### src/rtl/aes_round_sequencer_if.sv
// Byte-stream, control and memory-side signals of the AES round sequencer.
// The master modport is the sequencer; the slave modport is its environment.
interface aes_round_sequencer_if;
  logic       start;
  logic       busy;
  logic       done;
  logic       in_valid;
  logic [7:0] in_data;
  logic       in_ready;
  logic       out_valid;
  logic [7:0] out_data;
  logic       out_ready;
  logic       mem_cs;
  logic       mem_RW;
  logic       mem_operation;
  logic [3:0] mem_address;
  logic [7:0] mem_DataIN;
  logic [7:0] mem_DataOut;

  modport master (
    input  start, in_valid, in_data, out_ready, mem_DataOut,
    output busy, done, in_ready, out_valid, out_data,
           mem_cs, mem_RW, mem_operation, mem_address, mem_DataIN
  );

  modport slave (
    output start, in_valid, in_data, out_ready, mem_DataOut,
    input  busy, done, in_ready, out_valid, out_data,
           mem_cs, mem_RW, mem_operation, mem_address, mem_DataIN
  );
endinterface

### src/rtl/aes_round_sequencer.sv
// Drives one AES block through an external round engine: 16 byte writes,
// NUM_ROUNDS operation pulses, then 16 byte reads streamed out.
module aes_round_sequencer #(
  parameter int NUM_ROUNDS = 10,
  parameter int OP_CYCLES  = 1
) (
  input logic                   CLK,
  input logic                   RST,
  aes_round_sequencer_if.master bus
);

  localparam logic [3:0] ROUNDS  = 4'(NUM_ROUNDS);
  localparam logic [1:0] OP_LAST = 2'(OP_CYCLES - 1);

  typedef enum logic [2:0] {
    IDLE, LOAD, OP, OP_GAP, RD_ADDR, RD_DATA, DONE
  } state_t;

  state_t     state, state_n;
  logic [3:0] index, index_n;
  logic [3:0] round_cnt, round_n;
  logic [1:0] op_cnt, op_n;
  logic [7:0] out_data_q;

  logic       in_ready_c, out_valid_c, done_c;
  logic       mem_cs_c, mem_rw_c, mem_op_c;
  logic [7:0] mem_din_c;

  // NOTE: every output and next-state value gets a default before the case
  // statement, so no path through this block can leave a latch behind.
  always_comb begin
    state_n     = state;
    index_n     = index;
    round_n     = round_cnt;
    op_n        = op_cnt;
    in_ready_c  = 1'b0;
    out_valid_c = 1'b0;
    done_c      = 1'b0;
    mem_cs_c    = 1'b0;
    mem_rw_c    = 1'b1;
    mem_op_c    = 1'b0;
    mem_din_c   = 8'h00;

    unique case (state)
      IDLE: begin
        if (bus.start) begin
          state_n = LOAD;
          index_n = 4'd0;
          round_n = 4'd0;
        end
      end
      LOAD: begin
        in_ready_c = 1'b1;
        if (bus.in_valid) begin
          mem_cs_c  = 1'b1;
          mem_rw_c  = 1'b0;
          mem_din_c = bus.in_data;
          index_n   = index + 4'd1;
          op_n      = 2'd0;
          if (index == 4'd15) state_n = (ROUNDS != 4'd0) ? OP : RD_ADDR;
        end
      end
      OP: begin
        mem_cs_c = 1'b1;
        mem_rw_c = 1'b0;
        mem_op_c = 1'b1;
        if (op_cnt == OP_LAST) begin
          op_n    = 2'd0;
          state_n = OP_GAP;
        end else begin
          op_n = op_cnt + 2'd1;
        end
      end
      OP_GAP: begin
        round_n = round_cnt + 4'd1;
        state_n = (round_n < ROUNDS) ? OP : RD_ADDR;
      end
      RD_ADDR: begin
        mem_cs_c = 1'b1;
        state_n  = RD_DATA;
      end
      RD_DATA: begin
        out_valid_c = 1'b1;
        if (bus.out_ready) begin
          index_n = index + 4'd1;
          state_n = (index == 4'd15) ? DONE : RD_ADDR;
        end
      end
      DONE: begin
        done_c  = 1'b1;
        state_n = IDLE;
      end
      default: state_n = IDLE;
    endcase
  end

  // NOTE: state registers use non-blocking assignments so every flop samples
  // the pre-edge value of every other flop.
  always_ff @(posedge CLK) begin
    if (RST) begin
      state      <= IDLE;
      index      <= 4'd0;
      round_cnt  <= 4'd0;
      op_cnt     <= 2'd0;
      out_data_q <= 8'h00;
    end else begin
      state     <= state_n;
      index     <= index_n;
      round_cnt <= round_n;
      op_cnt    <= op_n;
      // Read data is combinational from the memory while RD_ADDR presents the address.
      if (state == RD_ADDR) out_data_q <= bus.mem_DataOut;
    end
  end

  assign bus.busy          = (state != IDLE);
  assign bus.done          = done_c;
  assign bus.in_ready      = in_ready_c;
  assign bus.out_valid     = out_valid_c;
  assign bus.out_data      = out_data_q;
  assign bus.mem_cs        = mem_cs_c;
  assign bus.mem_RW        = mem_rw_c;
  assign bus.mem_operation = mem_op_c;
  assign bus.mem_address   = index;
  assign bus.mem_DataIN    = mem_din_c;

endmodule

### src/flat_wrapper.sv
// flat-port wrapper written by rule: the top's interface ports become plain ports
module aes_round_sequencer_flat 
#(
  parameter int NUM_ROUNDS = 10,
  parameter int OP_CYCLES  = 1
)
  (CLK, RST, bus_start, bus_in_valid, bus_in_data, bus_out_ready, bus_mem_DataOut, bus_busy, bus_done, bus_in_ready, bus_out_valid, bus_out_data, bus_mem_cs, bus_mem_RW, bus_mem_operation, bus_mem_address, bus_mem_DataIN);
  aes_round_sequencer_if bus_i ();
  input logic CLK;
  input logic RST;
  input wire logic [$bits(bus_i.start)-1:0] bus_start;
  input wire logic [$bits(bus_i.in_valid)-1:0] bus_in_valid;
  input wire logic [$bits(bus_i.in_data)-1:0] bus_in_data;
  input wire logic [$bits(bus_i.out_ready)-1:0] bus_out_ready;
  input wire logic [$bits(bus_i.mem_DataOut)-1:0] bus_mem_DataOut;
  output wire logic [$bits(bus_i.busy)-1:0] bus_busy;
  output wire logic [$bits(bus_i.done)-1:0] bus_done;
  output wire logic [$bits(bus_i.in_ready)-1:0] bus_in_ready;
  output wire logic [$bits(bus_i.out_valid)-1:0] bus_out_valid;
  output wire logic [$bits(bus_i.out_data)-1:0] bus_out_data;
  output wire logic [$bits(bus_i.mem_cs)-1:0] bus_mem_cs;
  output wire logic [$bits(bus_i.mem_RW)-1:0] bus_mem_RW;
  output wire logic [$bits(bus_i.mem_operation)-1:0] bus_mem_operation;
  output wire logic [$bits(bus_i.mem_address)-1:0] bus_mem_address;
  output wire logic [$bits(bus_i.mem_DataIN)-1:0] bus_mem_DataIN;
  assign bus_i.start = bus_start;
  assign bus_i.in_valid = bus_in_valid;
  assign bus_i.in_data = bus_in_data;
  assign bus_i.out_ready = bus_out_ready;
  assign bus_i.mem_DataOut = bus_mem_DataOut;
  assign bus_busy = bus_i.busy;
  assign bus_done = bus_i.done;
  assign bus_in_ready = bus_i.in_ready;
  assign bus_out_valid = bus_i.out_valid;
  assign bus_out_data = bus_i.out_data;
  assign bus_mem_cs = bus_i.mem_cs;
  assign bus_mem_RW = bus_i.mem_RW;
  assign bus_mem_operation = bus_i.mem_operation;
  assign bus_mem_address = bus_i.mem_address;
  assign bus_mem_DataIN = bus_i.mem_DataIN;
  aes_round_sequencer #(.NUM_ROUNDS(NUM_ROUNDS), .OP_CYCLES(OP_CYCLES)) u_core (.CLK(CLK), .RST(RST), .bus(bus_i));
endmodule
### config.mk
export PLATFORM = asap7
export DESIGN_NAME = aes_round_sequencer_flat
export DESIGN_NICKNAME = d
export VERILOG_FILES = /design/src/rtl/aes_round_sequencer_if.sv /design/src/rtl/aes_round_sequencer.sv /design/src/flat_wrapper.sv
export SDC_FILE = /design/constraint.sdc
export NUM_CORES = 1
export LEC_CHECK = 0
export ABC_AREA = 1
export BUFFER_PORTS_ARGS = -buffer_cell BUFx2_ASAP7_75t_R
export CAP_MARGIN = 10
export CORE_UTILIZATION = 45
export CORNER = BC
export DETAILED_ROUTE_END_ITERATION = 10
export GPL_ROUTABILITY_DRIVEN = 0
export PLACE_DENSITY = 0.72
export RECOVER_POWER = 25
export SETUP_SLACK_MARGIN = 50.0
export SLEW_MARGIN = 20
export SYNTH_ARGS = -nofsm -noshare
export SYNTH_HDL_FRONTEND = slang
export SYNTH_SLANG_ARGS = --single-unit
export TNS_END_PERCENT = 30
### constraint.sdc
# times in ps, capacitances in fF
create_clock -name CLK -period 190 [get_ports CLK]
set_clock_uncertainty 5 [all_clocks]
set_input_delay 9.5 -clock CLK [delete_from_list [all_inputs] [get_ports CLK]]
set_output_delay 9.5 -clock CLK [all_outputs]
set_load 0.5 [all_outputs]
# ---- Word level (Yosys, flattened, before mapping)
# Index checks and enable logic that the tools add are counted.
# W data, S select, Z words.
dict set report op_classes {
  n_addsub 3
  magnitude_cmp 1
  eq_ne 12
  mux 26
  n_reduce_logical 11
}
# cell count
set op_table {}
lappend op_table {{$mux W3} 6}
lappend op_table {{$pmux W3 S6} 1}
lappend op_table {{$mux W8} 2}
lappend op_table {{$mux W4} 3}
lappend op_table {{$pmux W4 S3} 1}
lappend op_table {{$eq A3 B3 Y1 const B} 3}
lappend op_table {{$add A4 B1 Y4 const B} 2}
lappend op_table {{$pmux W4 S2} 1}
lappend op_table {{$eq A3 B2 Y1 const B} 2}
lappend op_table {{$mux W1} 6}
lappend op_table {{$mux W2} 3}
lappend op_table {{$ne A2 B2 Y1 const B} 3}
lappend op_table {{$reduce_bool A3 Y1} 2}
lappend op_table {{$reduce_and A5 Y1} 1}
lappend op_table {{$eq A4 B4 Y1 const B} 1}
lappend op_table {{$lt A4 B4 Y1 const B} 1}
lappend op_table {{$ne A2 B1 Y1 const B} 2}
lappend op_table {{$pmux W1 S2} 2}
lappend op_table {{$pmux W2 S2} 1}
lappend op_table {{$reduce_and A2 Y1} 2}
lappend op_table {{$reduce_and A4 Y1} 1}
lappend op_table {{$reduce_bool A2 Y1} 2}
lappend op_table {{$eq A3 B1 Y1 const B} 1}
lappend op_table {{$logic_not A3 Y1} 1}
lappend op_table {{3 further kinds} 3}
dict set report totals {
  regBits 21
  input_bits 21
  out_inout_bits 27
  wordCells 58
}

# ---- Longest topological paths before layout
# Gate-level depths: netlist (run 1).
dict set report logic_depth {
  depth_word 4
  ltp_mapped 9
  ltp_nobuf 8
}

# ---- Least setup slack after synthesis (run 1)
# No wires, ideal clock.
dict set report synth_timing {
  path_type {flip-flop to flip-flop}
  startpoint {register u_core.state[1]}
  endpoint {register u_core.index[0] (netlist: u_core.bus.mem_address[0])}
  setup_ps 14.3
  arrival_time_ps 143.6
  required_ps 170.7
  slack_ps 27.1
  stages_incl_launch_ff 9
  n_path_buf 1
  period_less_slack_ps 162.9
  path_cell_list {DFFHQNx1 -> BUFx6f -> INVx8 -> NOR2x2 -> NAND3x1 -> NAND2x1 -> NOR2x2 -> NAND3x1 -> AOI21x1}
}
dict set report synth_between {
  elab_chain_cells 3
  word_cells_on_any_way 9
  classes_between {eq/ne: 5; mux: 1; reduce/logical: 3}
}
# item line
set synth_rtl {}
lappend synth_rtl {{start: declaration} aes_round_sequencer.sv:19} ;# state_t state, state_n;
lappend synth_rtl {{start signal: assignment} aes_round_sequencer.sv:107} ;# state <= state_n;
lappend synth_rtl {{$eq A3 B3 Y1 (tied with other cells)} aes_round_sequencer.sv:44} ;# unique case (state)
lappend synth_rtl {{$ne A2 B2 Y1 (no source line) / $reduce_bool A3 Y1 (equally long branches)} n/a}
lappend synth_rtl {{$reduce_and A4 Y1 (no source line)} n/a}
lappend synth_rtl {{end signal: assignment} aes_round_sequencer.sv:108} ;# index <= index_n;
lappend synth_rtl {{end: declaration} aes_round_sequencer.sv:20} ;# logic [3:0] index, index_n;
# Several ways; a longest one is shown, not always the timed one.
# A chain may end at the register's enable or synchronous reset.

# ---- Worst setup path after layout (run 1)
dict set report layout_timing {
  startpoint {register u_core.state[1]}
  endpoint {output bus_mem_DataIN[1]}
}
dict set report layout_between {
  elab_chain_cells 2
}
# item line
set layout_rtl {}
lappend layout_rtl {{$eq A3 B1 Y1} aes_round_sequencer.sv:44}
lappend layout_rtl {{$mux W8} aes_round_sequencer.sv:44}
lappend layout_rtl {{end: declaration} flat_wrapper.sv:25} ;# output wire logic [$bits(bus_i.mem_DataIN)-1:0] bus_mem_DataIN;
# No other way between the ends.

==> results.tsv, run 1 <==
metric	value	unit
fillCellCount	245	
cts_tree	built	
grt_start_max_net_pins	15	
synth_cell_types	25	
yosysSeqAreaShare	30.15	%
final_standard_cell_count_with_taps_included_and_fillers_excluded	291	
postSynthCellCount	167	
drive_above_1_share	57.20	%
grt_first_pass_wirelength	739	µm
first_iter_violations	13	
overflow	0	
synth_top_area_share	30.15	%
timing_max_transition_violations_final	0	
vias	1684	
violated_checks	negative setup slack	
cp_max_fo	9	
floorplan.die.height	8.718	µm
core_region_area	43.04	µm²
synth_top_cell_by_area	DFFHQNx1_ASAP7_75t_R	
power.leakage	20.26	nW
fin_tns_setup	-34.05	ps
nets	265	
min_period_over_period	102.3	%
cts_buffers	3	
worst_setup_hold_path_clk_slew	30	ps
cp-end-kind	output port	
die_w	8.718	µm
crit_path_cell_trace	BUFx6f -> INVx8 -> NOR2x2 -> NAND2x2 -> INVx5 -> BUFx4f -> AND3x1 -> BUFx2	
total_area_of_sequential_cells	6.182	µm²
routed_wire_length	436	µm
num_antenna_cells	0	
layout.core_utilization	65.92	%
critical_path_required	176	ps
dp.final_hpwl	345.9	µm
slew_headroom	77.81	%
syn-cell-area	20.31	µm²
fmaxAchievable	5147	MHz
layout_common_cells	BUFx2_ASAP7_75t_R, INVx1_ASAP7_75t_R, OA21x2_ASAP7_75t_R	
final_hold_viol_count	0	
irDropWorstVdd	7.866	mV
synth.ff_latch_count	21	
remaining_drc_errors	0	
grt_setup_unrepaired	true	
crit_type	flop to output port	
synth_area_per_cell	0.1216	µm²
maxCapViolCount	0	
timing.critical_path.slowest_cell_delay	48	ps
clk-insertion-delay-late	36	ps
synth_fp_nets	188	
routedWlPerCell	1.498	µm
route.top_layer_used	M5	
cts.root.buffer_cell	BUFx2_ASAP7_75t_R	
synth.top_cells.by_area	DFFHQNx1_ASAP7_75t_R, OA21x2_ASAP7_75t_R, AND3x1_ASAP7_75t_R, NAND3x1_ASAP7_75t_R, NAND2x1_ASAP7_75t_R	
syn_to_final_growth	39.70	%
die_area	76.00	µm²
area_used_by_multi_input_combinational_logic	12.29	µm²
drt_pre_antenna_iters	2	
htree_num_levels	1	
tightestPinTransition	71.00	ps
finalWorstPathRequiredPeriod	194.3	ps
slowest_stage	DFFHQNx2_ASAP7_75t_R	
start_kind	flop	
dominant_delay_contributor_by_cell_family_on_the_critical_path	buffers and inverters	
place.port_buffers	47	
clk_path_buf_depth	2	
min_path_type	input port to flop	
grt_pass1_vias	1744	
layout_setup_ws	-4.284	ps
place.detailed.instances	261	
layout.cells.most_common	BUFx2_ASAP7_75t_R	
dp_worst_setup_slack	9.479	ps
starting_density_of_the_core	47.19	%
detailroute.wirelength.m3	225	µm
result_of_the_run	finished, violations left	
ios	48	
grt_use_total	7.391	%
endpoints_failing_setup	9	
critPathBufInv	5	
routed-wl-m4	38	µm
power_density	26330	mW/mm²
routedLengthm2	155	µm
cts.sink_count	21	
post_drt_via_cell_ratio	5.787	
row_count	24	
data_arrival_time_of_the_critical_path	180	ps
synth-warning-count	1	
final_antenna_net_count	0	
[final timing paths]
kind	slack (ps)	cells past startpoint	start	end
max reg2reg	6	9	u_core.state[1]	u_core.bus.mem_address[1]
max	-4	8	u_core.state[1]	bus_mem_DataIN[1]
min	4	4	bus_mem_DataOut[7]	u_core.bus.out_data[7]
min reg2reg	48	2	u_core.op_cnt[1]	u_core.op_cnt[0]
[repair_timing]
| item | in CTS | in global routing |
|---|---|---|
| hold buffers | 18 | 0 |
| pin swaps | 8 | 3 |
| endpoints found under the hold margin | 15 | 0 |
| endpoints found under the setup margin | 36 | 37 |
| setup buffers | 8 | 0 |
| gates resized for setup | 22 | 2 |
[routing by layer]
metal / vias to the layer above / global-route usage (%)
M6: 0 / 0
M4: 25 / 2.252
M1: 690 / -
M7: - / 0
M2: 881 / 14.64
M3: 88 / 16.00
M5: 0 / 2.750
[stage by stage]
| stage | power, W | instance area [µm²] | hold WS (ps) |
|---|---|---|---|
| final | 0.0007472 | 28.37 | 4.126 |
| after global routing | 0.0007685 | 28.37 | 2.862 |
| after CTS | 0.0007463 | 28.34 | 3.351 |
| after detailed placement | 0.0005314 | 24.89 | 21.83 |
| after global placement | 0.0005273 | 24.89 | 21.64 |
| after floorplan | 0.0004644 | 20.31 | 10.07 |
[worst register-to-register path: cells and delay by family, from the launching register on]
kind / cells / stage delay [ps]
buf+inv: 3 / 42
flops: 1 / 49
simple gates: 5 / 70
compound gates: 1 / 10
[registers in the layout, indices dropped and copies added, names as in the netlist]
register,flops
u_core.bus.mem_address,4
u_core.round_cnt,4
u_core.state,3
u_core.bus.out_data,8
u_core.op_cnt,2
[power by group]
group | internal (W) | switching [W]
Clock | 0.0000917 | 0.0000588
Combinational | 0.000182 | 0.000217
Sequential | 0.000187 | 0.0000104
Total | 0.000461 | 0.000286
[Yosys cell counts]
library cell          instances
NAND3x2_ASAP7_75t_R           1
OA21x2_ASAP7_75t_R           21
AND2x4_ASAP7_75t_R            1
AOI21x1_ASAP7_75t_R          10
INVx5_ASAP7_75t_R             1
NAND2x1_ASAP7_75t_R          14
AO21x1_ASAP7_75t_R            5
NOR3x1_ASAP7_75t_R            1
DFFHQNx1_ASAP7_75t_R         21
NAND2x2_ASAP7_75t_R           4
OR3x1_ASAP7_75t_R             1
BUFx6f_ASAP7_75t_R            3
AND2x2_ASAP7_75t_R            3
INVx8_ASAP7_75t_R             1
NOR2x1_ASAP7_75t_R            6
BUFx2_ASAP7_75t_R             3
XNOR2x2_ASAP7_75t_R           1
BUFx5_ASAP7_75t_R             1
OAI21x1_ASAP7_75t_R          10
INVx2_ASAP7_75t_R             3
OA211x2_ASAP7_75t_R           2
NOR2x2_ASAP7_75t_R            4
INVx1_ASAP7_75t_R            26
NAND3x1_ASAP7_75t_R           8
AND3x1_ASAP7_75t_R           16
[area by class of cell]
| class | instances | area share [%] |
|---|---|---|
| Multi-Input combinational cell | 108 | 43.32 |
| Timing Repair Buffer | 79 | 21.99 |
| Sequential cell | 21 | 21.79 |
| Inverter | 31 | 5.653 |
| Tap cell | 48 | 4.933 |
| Clock buffer | 4 | 2.312 |
[cell families (layout without fill, tap and decap cells)]
logic type / Yosys count / in the layout / share of synthesized area, %
and+or+nand+nor: 59 / 59 / 32.23
AOI/OAI and AO/OA: 48 / 48 / 25.34
buffers and inverters: 38 / 114 / 11.49
DFF: 21 / 21 / 30.15
xor gates and xnor gates: 1 / 1 / 0.7897
(Power assumes the default switching activity.)
==> inputs of run 2 (changes only) <==
- clock period: 190 -> 184 ps (I/O delays scaled with it)
==> results.tsv, run 2 (same netlist as run 1, synthesis figures left out) <==
metric	value	unit	change
core_region_area	43.04	µm²	unchanged
power_density	27550	mW/mm²	+4.6%
slew_headroom	77.00	%	-0.81 points
data_arrival_time_of_the_critical_path	178	ps	-2 ps
violated_checks	negative setup slack		
final_antenna_net_count	0		unchanged
nets	268		+1.1%
timing_max_transition_violations_final	0		unchanged
regToRegEndpoint	u_core.bus.mem_address[1]		
r2r_start	u_core.state[1]		
total_area_of_sequential_cells	6.167	µm²	-0.24%
total_power	0.0007816	W	+4.6%
critical-path-top-cell-by-count	NAND2x2_ASAP7_75t_R		
routedWlPerCell	1.524	µm	+1.7%
cp.depth	8		unchanged
dp.final_hpwl	336.7	µm	-2.7%
fmaxAchievable	5200	MHz	
place.port_buffers	47		unchanged
syn_to_final_growth	39.70	%	unchanged
dominant_delay_contributor_by_cell_family_on_the_critical_path	flip-flops		
grt_setup_unrepaired	true		
timing.critical_path.slowest_cell_delay	58	ps	+11 ps
final_hold_viol_count	0		unchanged
cts.root.buffer_cell	BUFx2_ASAP7_75t_R		
crit_path_cell_trace	INVx8 -> NOR2x2 -> NAND2x2 -> INVx5 -> NAND2x2 -> AND2x4 -> NAND2x1 -> BUFx3		
start_kind	flop		
worst_setup_hold_path_clk_slew	30	ps	about the same
cts_tree	built		
clk_path_buf_depth	2		unchanged
min_period_over_period	104.5	%	
result_of_the_run	finished, violations left		
crit_type	flop to output port		
layout.cells.most_common	BUFx2_ASAP7_75t_R		
power.share.sequential	27.0	%	+0.5 points
tightestPinTransition	73.59	ps	+2.593 ps
cp_max_fo	3		-6
slowest_stage	DFFHQNx2_ASAP7_75t_R		
cp-end-kind	output port		
grt_pass1_vias	1702		-2.4%
hp-start	bus_mem_DataOut[0]		
sw_frac_of_total	38.43	%	+0.088 points
die_area	76.00	µm²	unchanged
die_w	8.718	µm	unchanged
clk-insertion-delay-late	36	ps	about the same
starting_density_of_the_core	47.19	%	unchanged
htree_num_levels	1		unchanged
p_int	0.0004812	W	+4.5%
fin_tns_setup	-77.56	ps	-43.51 ps
critical_path_required	170	ps	-6 ps
grt_use_total	7.619	%	+0.23 points
drt_pre_antenna_iters	2		unchanged
layout.core_utilization	65.92	%	unchanged
power.leakage	20.24	nW	-0.11%
cts_buffers	3		unchanged
routed_wire_length	448	µm	+2.8%
grt_start_max_net_pins	15		unchanged
remaining_drc_errors	0		unchanged
largest_register_ff_count	8		unchanged
finalWorstPathRequiredPeriod	192.3	ps	
min_path_type	input port to flop		
post_drt_via_cell_ratio	5.718		-1.2%
vias	1681		-0.18%
hold_path_depth	4		unchanged
drive_above_1_share	55.69	%	-1.5 points
floorplan.die.height	8.718	µm	unchanged
irDropWorstVdd	7.525	mV	-4.3%
ios	48		unchanged
maxCapViolCount	0		unchanged
grt_first_pass_wirelength	755	µm	+2.2%
critPathBufInv	3		-2
reg2reg_depth	8		-1
overflow	0		unchanged
row_count	24		unchanged
first_iter_violations	32		+19
whs	3.332	ps	-0.7936 ps
fillCellCount	208		-15%
pwr-share-comb	53.1	%	-0.3 points
net-switching-power	0.0003004	W	+4.9%
crit_path_start	u_core.state[1]		
num_antenna_cells	0		unchanged
endpoint	bus_mem_cs		
cts.sink_count	21		unchanged
layout_common_cells	BUFx2_ASAP7_75t_R, INVx1_ASAP7_75t_R, OA21x2_ASAP7_75t_R		
area_used_by_multi_input_combinational_logic	12.09	µm²	-1.7%
reg2reg_setup_slack	-3	ps	-9 ps
endpoints_failing_setup	17		+8
layout_setup_ws	-8.320	ps	-4.036 ps
share_of_power_burned_in_the_clock_network	19.9	%	-0.2 points
==> run 2: metrics by stage <==
| stage | setup slack [ps] | area [µm²] | cells |
|---|---|---|---|
| after floorplan | 21.22 | 20.31 | 167 |
| after global placement | 8.073 | 25.06 | 263 |
| after detailed placement | 4.605 | 25.06 | 263 |
| after CTS | -8.234 | 28.27 | 293 |
| after global routing | -13.66 | 28.37 | 294 |
| final | -8.320 | 28.37 | 294 |
==> run 2: cell type report <==
cell class	instances	area share, %
clock buffers	4	2.312
inverters	31	5.704
multi-input cells	108	42.60
flip-flops and latches	21	21.74
well taps	48	4.933
repair buffers	82	22.71
==> run 2: worst min-delay path, delay by kind of cell <==
| kind | cells | cell delay [ps] |
|---|---|---|
| AO/OA/AOI/OAI | 1 | 16 |
| buffers and inverters | 3 | 34 |
==> run 2: worst min-delay path by stage <==
stage | to | slack, ps
2_1_floorplan | u_core.bus.out_data[3] | 10
3_3_place_gp | u_core.bus.out_data[5] | 21
3_5_place_dp | u_core.bus.out_data[4] | 21
4_1_cts | u_core.bus.out_data[0] | 3
5_1_grt | u_core.bus.out_data[4] | 2
6_report | u_core.bus.out_data[0] | 3
==> run 2: power groups by stage <==
stage	clock network, W	logic [W]	registers (W)
2_1_floorplan	0	0.000274	0.000206
3_3_place_gp	0	0.000334	0.000218
3_5_place_dp	0	0.000336	0.000218
4_1_cts	0.000157	0.000407	0.000210
5_1_grt	0.000160	0.000431	0.000212
6_report	0.000156	0.000415	0.000211
==> run 2: layer usage <==
layer  GRT usage (%)  wire length [µm]
M7                 0                 0
M6                 0                 0
M5             2.862                21
M4             2.413                39
M3             16.25               225
M2             15.28               162
==> run 2: timing repair <==
item,in CTS,in global routing
setup buffers,8,1
setup endpoints to repair,38,38
pin swaps,8,3
hold endpoints to repair,15,0
hold buffers,18,0
gates resized for setup,19,1
==> inputs of run 3 (changes only) <==
- clock period: 184 -> 215 ps (I/O delays scaled with it)
==> results.tsv, run 3 (same netlist as run 1, synthesis figures left out) <==
metric	value	unit	change
core_region_area	43.04	µm²	unchanged
cts.root.buffer_cell	BUFx2_ASAP7_75t_R		
timing_max_transition_violations_final	0		unchanged
floorplan.die.height	8.718	µm	unchanged
dp.final_hpwl	331.5	µm	-1.5%
drt_pre_antenna_iters	2		unchanged
overflow	0		unchanged
fillCellCount	221		+6.3%
crit_type	flop to output port		
starting_density_of_the_core	47.19	%	unchanged
crit_path_start	u_core.state[1]		
endpoints_failing_setup	0		-17
layout_common_cells	BUFx2_ASAP7_75t_R, INVx1_ASAP7_75t_R, OA21x2_ASAP7_75t_R		
remaining_drc_errors	0		unchanged
post_drt_via_cell_ratio	5.777		+1.0%
tightestPinTransition	76.17	ps	+2.585 ps
die_area	76.00	µm²	unchanged
routedWlPerCell	1.488	µm	-2.4%
slew_headroom	76.20	%	-0.81 points
syn_to_final_growth	38.12	%	
grt_pass1_vias	1681		-1.2%
cts.sink_count	21		unchanged
r2r_start	u_core.state[1]		
result_of_the_run	finished, final reports clean		
data_arrival_time_of_the_critical_path	179	ps	about the same
worst_setup_hold_path_clk_slew	32	ps	+2 ps
total_power	0.0006599	W	-16%
final_hold_viol_count	0		unchanged
row_count	24		unchanged
fin_tns_setup	0	ps	+77.56 ps
power.leakage	19.80	nW	-2.2%
grt_setup_unrepaired	true		
cts_tree	built		
maxCapViolCount	0		unchanged
htree_num_levels	1		unchanged
ios	48		unchanged
start_kind	flop		
cts_buffers	3		unchanged
drive_above_1_share	54.32	%	-1.4 points
finalWorstPathRequiredPeriod	194.3	ps	
fmaxAchievable	5146	MHz	
grt_start_max_net_pins	15		unchanged
first_iter_violations	27		-16%
vias	1681		unchanged
cp_max_fo	9		+6
postLayoutCellArea	28.05	µm²	-1.1%
num_antenna_cells	0		unchanged
irDropWorstVdd	6.389	mV	-15%
min_path_type	input port to flop		
cp-end-kind	output port		
nets	265		-1.1%
clk_path_buf_depth	2		unchanged
layout.cells.most_common	BUFx2_ASAP7_75t_R		
min_period_over_period	90.38	%	
power_density	23520	mW/mm²	-15%
placement.cell_area	24.63	µm²	-1.7%
die_w	8.718	µm	unchanged
critical_path_required	199	ps	+29 ps
clk-insertion-delay-late	37	ps	about the same
hp-start	bus_mem_DataOut[3]		
grt_use_total	7.335	%	-0.28 points
place.port_buffers	47		unchanged
largest_register_ff_count	8		unchanged
routed_wire_length	433	µm	-3.3%
grt_first_pass_wirelength	729	µm	-3.4%
final_antenna_net_count	0		unchanged
[run 3: worst paths after layout]
check	to	slack, ps	cells after the start
setup / recovery	bus_mem_cs	21	5
hold reg to reg	u_core.op_cnt[0]	48	2
hold / removal	u_core.bus.out_data[3]	4	4
setup reg to reg	u_core.round_cnt[1]	27	6
[run 3: critical path: stages (launching register included)]
cell                  delay [ps]
DFFHQNx2_ASAP7_75t_R          57
BUFx6f_ASAP7_75t_R            17
AND3x4_ASAP7_75t_R            26
INVx3_ASAP7_75t_R             13
NAND2x1_ASAP7_75t_R           12
BUFx3_ASAP7_75t_R             13
[run 3: cell type report]
cell class              instances  area, µm²  share of cell area (%)
multi-input cells             108      12.09                   43.09
flip-flops and latches         21      6.167                   21.99
well taps                      48      1.400                   4.990
repair buffers                 79      6.153                   21.93
clock buffers                   4     0.6561                   2.339
inverters                      31      1.589                   5.665
[run 3: stage by stage]
stage	utilization, %	hold WS (ps)	worst slack, ps	instances
after floorplan	-	11.32	52.15	167
after global placement	57.22	22.80	29.26	258
after detailed placement	57.22	22.85	25.41	258
after CTS	64.26	4.049	19.50	288
after global routing	65.18	2.705	15.73	291
final	65.18	3.623	20.68	291
[run 3: timing repair]
item                                   in CTS  in global routing
setup endpoints to repair                  35                 27
gates resized for setup                     9                  3
endpoints found under the hold margin      15                  0
hold buffers                               18                  0
pin swaps                                   1                  2
setup buffers                               8                  3
[run 3: layer usage]
metal	track usage [%]	routed length, µm
M7	0	0
M6	0	0
M5	3.255	26
M4	2.198	33
M3	15.88	217
M2	14.12	156
[run 3: power breakdown]
part           switching [W]  leakage, nW  internal [W]
sequential         0.0000108         3.59      0.000166
combinational       0.000190         15.6      0.000161
clock              0.0000524        0.587     0.0000810
total               0.000253         19.8      0.000407
